### src/rtl/constraint_sample_driver.sv
// Pseudo-random candidate generator for the constraint checkers: fills cand from a Galois LFSR,
// waits for the checker verdict and streams accepted candidates out over a valid/ready port.
module constraint_sample_driver #(
  parameter int unsigned VEC_W     = 64,
  parameter logic [31:0] SEED      = 32'hACE1_2024,
  parameter int unsigned MAX_TRIES = 1024,
  parameter int unsigned CHK_LAT   = 0
) (
  input  logic             clk,
  input  logic             rst,
  input  logic             start,
  input  logic [15:0]      req_count,
  input  logic             seed_load,
  input  logic [31:0]      seed_in,
  output logic [VEC_W-1:0] cand,
  input  logic             chk_ok,
  output logic             smp_valid,
  input  logic             smp_ready,
  output logic [VEC_W-1:0] smp_data,
  output logic             busy,
  output logic             done,
  output logic             fail,
  output logic [15:0]      tries
);

  localparam int unsigned NW   = (VEC_W + 32'd31) / 32'd32;
  localparam int unsigned WC_W = (NW > 32'd1) ? $clog2(NW) : 32'd1;
  localparam int unsigned LC_W = (CHK_LAT > 32'd0) ? $clog2(CHK_LAT + 32'd1) : 32'd1;

  localparam logic [31:0]     TAPS      = 32'h8020_0003;
  localparam logic [WC_W-1:0] WORD_LAST = WC_W'(NW - 32'd1);
  localparam logic [LC_W-1:0] LAT_LAST  = LC_W'(CHK_LAT);
  localparam logic [15:0]     TRY_LAST  = 16'(MAX_TRIES - 32'd1);

  typedef enum logic [1:0] {
    IDLE  = 2'd0,
    FILL  = 2'd1,
    CHECK = 2'd2,
    EMIT  = 2'd3
  } state_t;

  function automatic logic [31:0] lfsr_step(input logic [31:0] s);
    return s[0] ? ({1'b0, s[31:1]} ^ TAPS) : {1'b0, s[31:1]};
  endfunction

  state_t            state_r;
  logic [31:0]       lfsr_r;
  logic [VEC_W-1:0]  cand_r;
  logic [VEC_W-1:0]  smp_data_r;
  logic              smp_valid_r;
  logic              busy_r;
  logic              done_r;
  logic              fail_r;
  logic [15:0]       tries_r;
  logic [15:0]       remaining_r;
  logic [WC_W-1:0]   word_cnt_r;
  logic [LC_W-1:0]   lat_cnt_r;

  logic [31:0]       lfsr_next_s;
  logic [VEC_W+31:0] shift_s;
  logic [VEC_W-1:0]  cand_next_s;
  logic [31:0]       seed_pick_s;

  // New word enters at the bottom, so the first word of a fill ends up in the top bits.
  assign lfsr_next_s = lfsr_step(lfsr_r);
  assign shift_s     = {cand_r, lfsr_next_s};
  assign cand_next_s = shift_s[VEC_W-1:0];
  assign seed_pick_s = (seed_in == 32'd0) ? SEED : seed_in;

  // Request sequencer: seed load / start in IDLE, fill, checker wait, sample emit.
  always_ff @(posedge clk or posedge rst) begin
    if (rst) begin
      state_r     <= IDLE;
      lfsr_r      <= SEED;
      cand_r      <= '0;
      smp_data_r  <= '0;
      smp_valid_r <= 1'b0;
      busy_r      <= 1'b0;
      done_r      <= 1'b0;
      fail_r      <= 1'b0;
      tries_r     <= 16'd0;
      remaining_r <= 16'd0;
      word_cnt_r  <= '0;
      lat_cnt_r   <= '0;
    end else begin
      done_r <= 1'b0;
      fail_r <= 1'b0;
      case (state_r)
        IDLE: begin
          if (seed_load) begin
            lfsr_r <= seed_pick_s;
          end else if (start && (req_count != 16'd0)) begin
            remaining_r <= req_count;
            tries_r     <= 16'd0;
            word_cnt_r  <= '0;
            busy_r      <= 1'b1;
            state_r     <= FILL;
          end
        end
        FILL: begin
          lfsr_r <= lfsr_next_s;
          cand_r <= cand_next_s;
          if (word_cnt_r == WORD_LAST) begin
            word_cnt_r <= '0;
            lat_cnt_r  <= '0;
            state_r    <= CHECK;
          end else begin
            word_cnt_r <= word_cnt_r + WC_W'(1);
          end
        end
        CHECK: begin
          // chk_ok is only trusted once the checker pipe has seen the final cand.
          if (lat_cnt_r == LAT_LAST) begin
            lat_cnt_r <= '0;
            if (chk_ok) begin
              smp_data_r  <= cand_r;
              smp_valid_r <= 1'b1;
              state_r     <= EMIT;
            end else if (tries_r == TRY_LAST) begin
              fail_r      <= 1'b1;
              remaining_r <= 16'd0;
              tries_r     <= 16'd0;
              busy_r      <= 1'b0;
              state_r     <= IDLE;
            end else begin
              tries_r <= tries_r + 16'd1;
              state_r <= FILL;
            end
          end else begin
            lat_cnt_r <= lat_cnt_r + LC_W'(1);
          end
        end
        EMIT: begin
          if (smp_ready) begin
            smp_valid_r <= 1'b0;
            tries_r     <= 16'd0;
            remaining_r <= remaining_r - 16'd1;
            if (remaining_r == 16'd1) begin
              done_r  <= 1'b1;
              busy_r  <= 1'b0;
              state_r <= IDLE;
            end else begin
              state_r <= FILL;
            end
          end
        end
        default: begin
          smp_valid_r <= 1'b0;
          busy_r      <= 1'b0;
          state_r     <= IDLE;
        end
      endcase
    end
  end

  assign cand      = cand_r;
  assign smp_data  = smp_data_r;
  assign smp_valid = smp_valid_r;
  assign busy      = busy_r;
  assign done      = done_r;
  assign fail      = fail_r;
  assign tries     = tries_r;

endmodule

### config.mk
export PLATFORM = asap7
export DESIGN_NAME = constraint_sample_driver
export DESIGN_NICKNAME = d
export VERILOG_FILES = /design/src/rtl/constraint_sample_driver.sv
export SDC_FILE = /design/constraint.sdc
export NUM_CORES = 1
export LEC_CHECK = 0
export BUFFER_PORTS_ARGS = -buffer_cell BUFx2_ASAP7_75t_R
export CELL_PAD_IN_SITES_DETAIL_PLACEMENT = 0
export CELL_PAD_IN_SITES_GLOBAL_PLACEMENT = 1
export CORE_UTILIZATION = 35
export CORNER = BC
export CTS_CLUSTER_SIZE = 20
export DETAILED_ROUTE_END_ITERATION = 12
export PLACE_DENSITY_LB_ADDON = 0.1
export SYNTH_ARGS = -nofsm -noshare
export SYNTH_HDL_FRONTEND = slang
export SYNTH_SLANG_ARGS = --single-unit
### constraint.sdc
# times in ps, capacitances in fF
create_clock -name clk -period 630 [get_ports clk]
set_input_delay 63 -clock clk [delete_from_list [all_inputs] [get_ports clk]]
set_output_delay 63 -clock clk [all_outputs]
set_load 2 [all_outputs]
* After elaboration in Yosys (flattened, before gate mapping)
Cells that the tools add are included.
** Cells by class
- Reduce and logical (&&, ||, !) cells :: 17
- Mux-type cells :: 53
- Equal/unequal tests :: 15
- Bitwise operators :: 2
- $add $sub $neg :: 4
** Operators with widths (number)
- 16-bit 2-to-1 mux :: 12
- 32-bit 2-to-1 mux :: 3
- 16-bit case mux with 3 select lines :: 2
- 32-bit case mux with 2 select lines :: 1
- 32-bit logical NOT :: 1
- 1-bit 2-to-1 mux :: 24
- 2-bit inequality test, second input constant :: 10
- 16-bit by 1-bit adder with 16-bit output, second input constant :: 1
- 16-bit by 1-bit equality test with 1-bit output, second input constant :: 1
- 16-bit by 10-bit equality test with 1-bit output, second input constant :: 1
- 16-bit nonzero test :: 1
- 16-bit by 1-bit subtractor with 16-bit output, second input constant :: 1
- 2-bit 2-to-1 mux :: 6
- 2-bit case mux with 4 select lines :: 1
- 8-bit AND reduction :: 1
- 7-bit AND reduction :: 1
- 1-bit case mux with 2 select lines :: 3
- 3-bit AND reduction :: 2
- 6-bit AND reduction :: 1
- 2-bit nonzero test :: 3
- 5-bit AND reduction :: 1
- 2-bit equality test, second input constant :: 2
- 3-bit NOT with 4-bit output :: 1
- 2-bit AND reduction :: 2
- 8 further kinds :: 9
** Storage, ports and cells
- Output and inout bits :: 148
- Register bits after elaboration :: 200

* Logic depth before layout (Yosys ltp)
Gate-level depths: netlist of run 1.
- Depth after elaboration :: 5
- Mapped depth :: 9
- Mapped depth without buffers :: 6

* Worst setup path before layout of run 1
OpenSTA, ideal clock, no wires.
- Kind :: input to register
- From :: in req_count[7]
- To :: reg remaining_r[0]
- Slack :: 391.1 ps
- Arrival :: 224.2 ps
- Library setup time :: 14.7 ps
- Stages :: 8
- Path buffers :: 2
- Cell sequence :: OR4x1 > OR5x1 > OA21x2 > OA211x2 > BUFx12f > BUFx12f > NAND2x1 > OA21x2
** On the way
- Cells in the longest elaborated chain, start to end :: 4
** Ends and longest elaborated chain
- start: declaration :: line 12 : input logic [15:0] req_count,
- 16-bit nonzero test :: line 92 : end else if (start && (req_count != 16'd0)) begin
- 1-bit logical AND :: line 92
- 2-bit inequality test (no source line)
- 7-bit AND reduction (no source line)
- end signal: assignment :: line 93 : remaining_r <= req_count;
- end signal: assignment :: line 137 : remaining_r <= remaining_r - 16'd1;
- end: declaration :: line 55 : logic [15:0] remaining_r;
No other way between the ends.
A chain may end at the register's enable or synchronous reset.

* Worst setup path after layout of run 1
- From :: reg state_r[1]
- To :: reg remaining_r[8]
** On the way
- Cells in the longest elaborated chain, start to end :: 3
** Ends and longest elaborated chain
- start: declaration :: line 46 : state_t state_r;
- start signal: assignment :: line 73 : state_r <= IDLE;
- start signal: assignment :: line 97 : state_r <= FILL;
- start signal: assignment :: line 106 : state_r <= CHECK;
- 2-bit equality test or 2-bit logical NOT (tied branches) :: line 88 : case (state_r)
- 2-bit inequality test (no source line) or 3-bit nonzero test (tied branches)
- 7-bit AND reduction (no source line)
Parallel ways exist; a longest one is shown, timed or not.

==> impl_results.md, run 1 <==
- Share of cells above drive strength 1: 31.86%
- Combinational Power Share: 53.2%
- Syn-to-layout area delta: 20.23%
- Routability cong.: 0.5368
- First DRT Iteration DRCs: 292
- FMAX: 2601 MHz
- Final Hold Vio Count: 0
- Crit-path leading delay family: compound AO/OA/AOI/OAI gates
- Arr. time, crit path: 434 ps
- Worst Skew: 4.128 ps
- Reg power frac: 32.1%
- Max_cap viols: 0
- Longest Clk Path Bufs: 2
- Clock Power Share: 14.7%
- Clk sinks: 199
- Power per cell area: 16320 nW/um2
- Final HPWL DP: 2557 um
- Root Buffer: BUFx4
- Initial Util: 35.56%
- Largest net degree at the start of global routing: 113
- Synth Area per Inst: 0.1417 um2
- Unrepaired setup endpoints after global routing: false
- CP Launch Type: flip-flop
- Distinct cell type count of the synthesized netlist: 33
- Share of flip-flops with an asynchronous set or reset: 100.0%
- Grt total ovfl: 0
- Min Clock Period, post-route: 384.4 ps
- Worst-Skew Late Latency: 65 ps
- CTS Buf Count: 17
- Global-route wire length before repair: 5579 um
- DRC viols: 0
- Die area: 493.7 um2
- Total power: 2808 uW
- CTS Hold Bufs: 0
- Core Region: 402.4 um2
- Slowest CP cell: AO21x1
- Crit path kind: reg -> reg
- Leak pwr: 0.07780 uW
- Post-Synthesis Cells: 1010
- Peak VDD IR: 3.561 mV
- I/O pin total: 202
- Run status: completed
- Setup TNS: 0 ps
- Port Buffers: 201
- DR pass1 iterations: 4
- Hold Slack: 19.18 ps
- Cell area after synthesis: 143.1 um2
- Ant. Diodes: 0
- CTS tree: built
- Final WL: 3752 um
- CP Capture Type: flip-flop
- Worst hold path class: in -> async
- Most common cell after layout, fill and taps aside: BUFx2
- Gr usage total: 9.172%
- Slew Limit Fails: 0
- Fin crit share: 61.02%
- Synth Flop Type: DFFASRHQNx1
- CP required: 680 ps
- Crit-path cells: INVx2 > AO21x1 > OA21x2 > OA21x2 > OA211x2 > OAI21x1
- Vias: 10900
- Vias per Instance: 7.130
- Post-layout util: 42.75%
- Yosys reg bits: 199
- FP Rows: 74
- Postcts setup bufs: 0
- Most frequent cells in the layout: BUFx2, DFFASRHQNx1, TIEHIx1
- CP bufs+invs: 1
- Die width: 22.22 um
- Post-route setup slack: 245.6 ps
- Resized cells post-CTS: 0
- Fin nets: 1424
- Clk pin slew, worst setup/hold paths: 13 ps
- Worst-path maximum fanout: 66
- Worst Max-Slew Pin Slew: 236.8 ps
- Relative max-transition margin: 26.01%
- Crit path largest cell delay: 99 ps
- WL/cell: 2.454 um
- Final ANT Viol Nets: 0
- Depth of the CTS H-tree: 4
- Most common cell on crit path: OA21x2
- Final setup violation count: 0
- Power Internal: 1762 uW
- Placement-stage worst setup slack: 260.0 ps
- Sw Pwr: 1046 uW
- Total number of yosys warnings: 1
- Number of global-route vias before repair: 9364
- Register area share after synthesis: 52.72%
- Sw frac: 37.24%
- Die Ht: 22.22 um
power by group through the flow:
stage / registers, uW / clock network, uW / logic, uW
after floorplan: 917 / 0 / 1210
after detailed placement: 914 / 0 / 1500
final: 902 / 412 / 1490
after CTS: 903 / 420 / 1500
after global routing: 913 / 433 / 1570
after global placement: 914 / 0 / 1490
final timing paths:
| path | start | end | slack, ps | depth (start not counted) |
|---|---|---|---|---|
| max | state_r[1] | remaining_r[8] | 246 | 6 |
| min | rst | smp_data[55] | 19 | 2 |
| max reg2reg | state_r[1] | remaining_r[8] | 246 | 6 |
| min reg2reg | smp_valid | smp_valid | 42 | 1 |
| max in group asynchronous | rst | lfsr_r[23] | 444 | 3 |
| min in group clk | req_count[0] | remaining_r[0] | 21 | 4 |
cell families after synthesis:
kind of cell              synth area share [%]
AOI/OAI and AO/OA                        25.36
buffers and inverters                    9.536
DFF                                      52.72
and+or+nand+nor                          12.13
xor gates and xnor gates                0.2241
other                                  0.03057
through the flow:
step | cell area (um2) | instances
3_3_place_gp | 166.4 | 1499
3_5_place_dp | 166.4 | 1499
6_report | 172.1 | 1529
2_1_floorplan | 151.8 | 1208
4_1_cts | 172.1 | 1529
5_1_grt | 172.1 | 1529
cells in the mapped netlist (all sizes together) (14+ instances only):
master	number	area, um2
DFFASRHQN	199	75.44
INV	191	8.354
OA21	164	16.74
AO21	128	11.21
OR3	71	6.211
BUF	66	5.293
AND3	30	2.624
NOR2	25	2.245
OAI21	18	2.100
NAND2	17	1.487
OR4	16	1.633
AOI21	14	1.633
state kept, by name (all words and copies together), names as in the netlist:
name / flops
lfsr_r: 32
fail: 1
state_r: 2
remaining_r: 16
cand: 64
busy: 1
tries: 16
smp_data: 64
smp_valid: 1
word_cnt_r: 1
done: 1
area by class of cell:
cell class,count,area [um2]
Tie cell,199,8.704
Fill cell,2141,230.4
Inverter,191,8.398
Multi-Input combinational cell,553,54.03
Clock inverter,3,0.2770
Sequential cell,199,75.44
Clock buffer,27,5.365
Timing Repair Buffer,209,15.53
Tap cell,148,4.316
layer usage:
metal | GRT usage (%) | up-vias | routed length [um]
M4 | 2.539 | 112 | 310
M6 | 0 | 0 | 0
M7 | 0 | - | 0
M1 | - | 3893 | -
M5 | 2.738 | 0 | 134
M3 | 15.94 | 573 | 1618
M2 | 24.35 | 6324 | 1687
No activity file was read; power rests on OpenSTA's default activity.
==> run 2, diff against run 1 <==
==> constraint.sdc (replaced) <==
# times in ps, capacitances in fF
create_clock -name clk -period 386 [get_ports clk]
set_input_delay 38.6 -clock clk [delete_from_list [all_inputs] [get_ports clk]]
set_output_delay 38.6 -clock clk [all_outputs]
set_load 2 [all_outputs]
==> run 2 against run 1 <==
Compared with the run above: clock power up 45%; die area unchanged; register-to-register slack worse by 130 ps; non-clock buffer count up 21; critical endpoint is now remaining_r[0].
==> impl_results.md, run 2 (synthesis results as in run 1) <==
- Min Clock Period, post-route: 271.9 ps
- Crit path largest cell delay: 77 ps
- Final Hold Vio Count: 0
- Ant. Diodes: 0
- Slew Limit Fails: 0
- CTS Buf Count: 17
- DRT M2 WL: 1656 um
- Reg2reg start: state_r[0]
- Setup TNS: 0 ps
- WL/cell: 2.437 um
- Unrepaired setup endpoints after global routing: false
- Die Ht: 22.22 um
- Most common cell on crit path: NAND2x1
- Vias: 10880
- Final setup violation count: 0
- Slowest CP cell: DFFASRHQNx1
- FMAX: 3678 MHz
- Clk sinks: 199
- Power per cell area: 26060 nW/um2
- Relative max-transition margin: 11.49%
- Number of global-route vias before repair: 9391
- CP Launch Type: flip-flop
- Worst Setup SP: state_r[0]
- CP Capture Type: flip-flop
- Run status: completed
- Postcts setup bufs: 0
- Resized cells post-CTS: 0
- CP bufs+invs: 0
- Worst-Skew Late Latency: 65 ps
- Crit-path leading delay family: compound AO/OA/AOI/OAI gates
- Sw Pwr: 1715 uW
- CTS tree: built
- Final HPWL DP: 2634 um
- Combinational Power Share: 54.0%
- Global-route wire length before repair: 5576 um
- Sw frac: 38.00%
- FP Rows: 74
- DRC viols: 0
- Fin nets: 1445
- Final WL: 3780 um
- Post-layout util: 43.02%
- First DRT Iteration DRCs: 262
- Fin crit share: 70.44%
- Max_cap viols: 0
- M4 wire length: 340 um
- Final instance area: 173.1 um2
- Core Region: 402.4 um2
- Peak VDD IR: 6.040 mV
- Vias per Instance: 7.012
- Fill cells: 2154
- Clock Power Share: 13.2%
- Grt total ovfl: 0
- Die area: 493.7 um2
- Initial Util: 35.56%
- Most frequent cells in the layout: BUFx2, DFFASRHQNx1, TIEHIx1
- Worst Max-Slew Pin Slew: 283.2 ps
- Worst hold path class: in -> async
- Power Internal: 2797 uW
- Clk pin slew, worst setup/hold paths: 13 ps
- Depth of the CTS H-tree: 4
- Most common cell after layout, fill and taps aside: BUFx2
- Crit-path cells: NAND2x1 > AO21x1 > OA211x2 > NAND2x1 > OA21x2
- Arr. time, crit path: 321 ps
- Worst Skew: 4.446 ps
- Crit path kind: reg -> reg
- Routability cong.: 0.5419
- Reg power frac: 32.8%
- DR pass1 iterations: 3
- Longest Clk Path Bufs: 2
- Share of cells above drive strength 1: 32.93%
- Leak pwr: 0.07817 uW
- I/O pin total: 202
- Root Buffer: BUFx4
- Die width: 22.22 um
- M3 routed WL: 1647 um
- Syn-to-layout area delta: 20.98%
- CTS Hold Bufs: 14
- Gr usage total: 9.184%
- CP required: 435 ps
- Final ANT Viol Nets: 0
- Largest net degree at the start of global routing: 103
- Worst-path maximum fanout: 18
- Dpl cell area: 167.1 um2
- Port Buffers: 201
-- run 2: changes by cell type in the layout (fill, tap and decap cells not counted), sizes merged --
cell,before,now
INV,194,197
BUF,236,255
-- run 2: layer usage --
layer  global-route usage [%]  share of wire [%]
M2                      24.02                 44
M3                      16.08                 44
M4                      2.810                9.0
M5                      2.721                3.6
M6                          0                  0
M7                          0                  0
-- run 2: worst paths after layout --
kind                            slack (ps)              to  cells after the start
worst max-delay path                   114  remaining_r[0]                      5
min in group clk                         7  remaining_r[6]                      3
worst min-delay path                     1    smp_data[56]                      4
max in group asynchronous              237      lfsr_r[23]                      4
worst min register to register          41       smp_valid                      1
worst max register to register         114  remaining_r[0]                      5
-- run 2: through the flow --
| step | hold WS (ps) | instances | total power, uW | setup WS [ps] |
|---|---|---|---|---|
| after floorplan | 37.07 | 1208 | 3457 | 80.70 |
| after global placement | 41.13 | 1504 | 3936 | 120.5 |
| after detailed placement | 41.21 | 1504 | 3942 | 117.5 |
| after CTS | 0.4773 | 1549 | 4539 | 115.8 |
| after global routing | 1.067 | 1551 | 4686 | 104.6 |
| final | 1.466 | 1551 | 4512 | 114.1 |
-- run 2: area by class of cell --
class                           instances  area [um2]  share of cell area, %
Clock inverter                          6      0.4957                 0.2863
Timing Repair Buffer                  230       17.36                  10.03
Sequential cell                       199       75.44                  43.57
Tie cell                              199       8.704                  5.028
Inverter                              191       8.413                  4.859
Tap cell                              148       4.316                  2.493
Multi-Input combinational cell        553       54.03                  31.21
Clock buffer                           25       4.359                  2.518
-- run 2: worst min-delay path, stage by stage --
cell	delay, ps
BUFx2	10
BUFx2	12
BUFx2	14
INVx4	16
-- run 2: power by group through the flow --
| stage | Sequential, uW | Combinational, uW | Clock (uW) |
|---|---|---|---|
| floorplan | 1490 | 1970 | 0 |
| global route | 1500 | 2560 | 628 |
| detailed placement | 1500 | 2440 | 0 |
| finish | 1480 | 2440 | 596 |
| global placement | 1500 | 2440 | 0 |
| CTS | 1480 | 2450 | 607 |
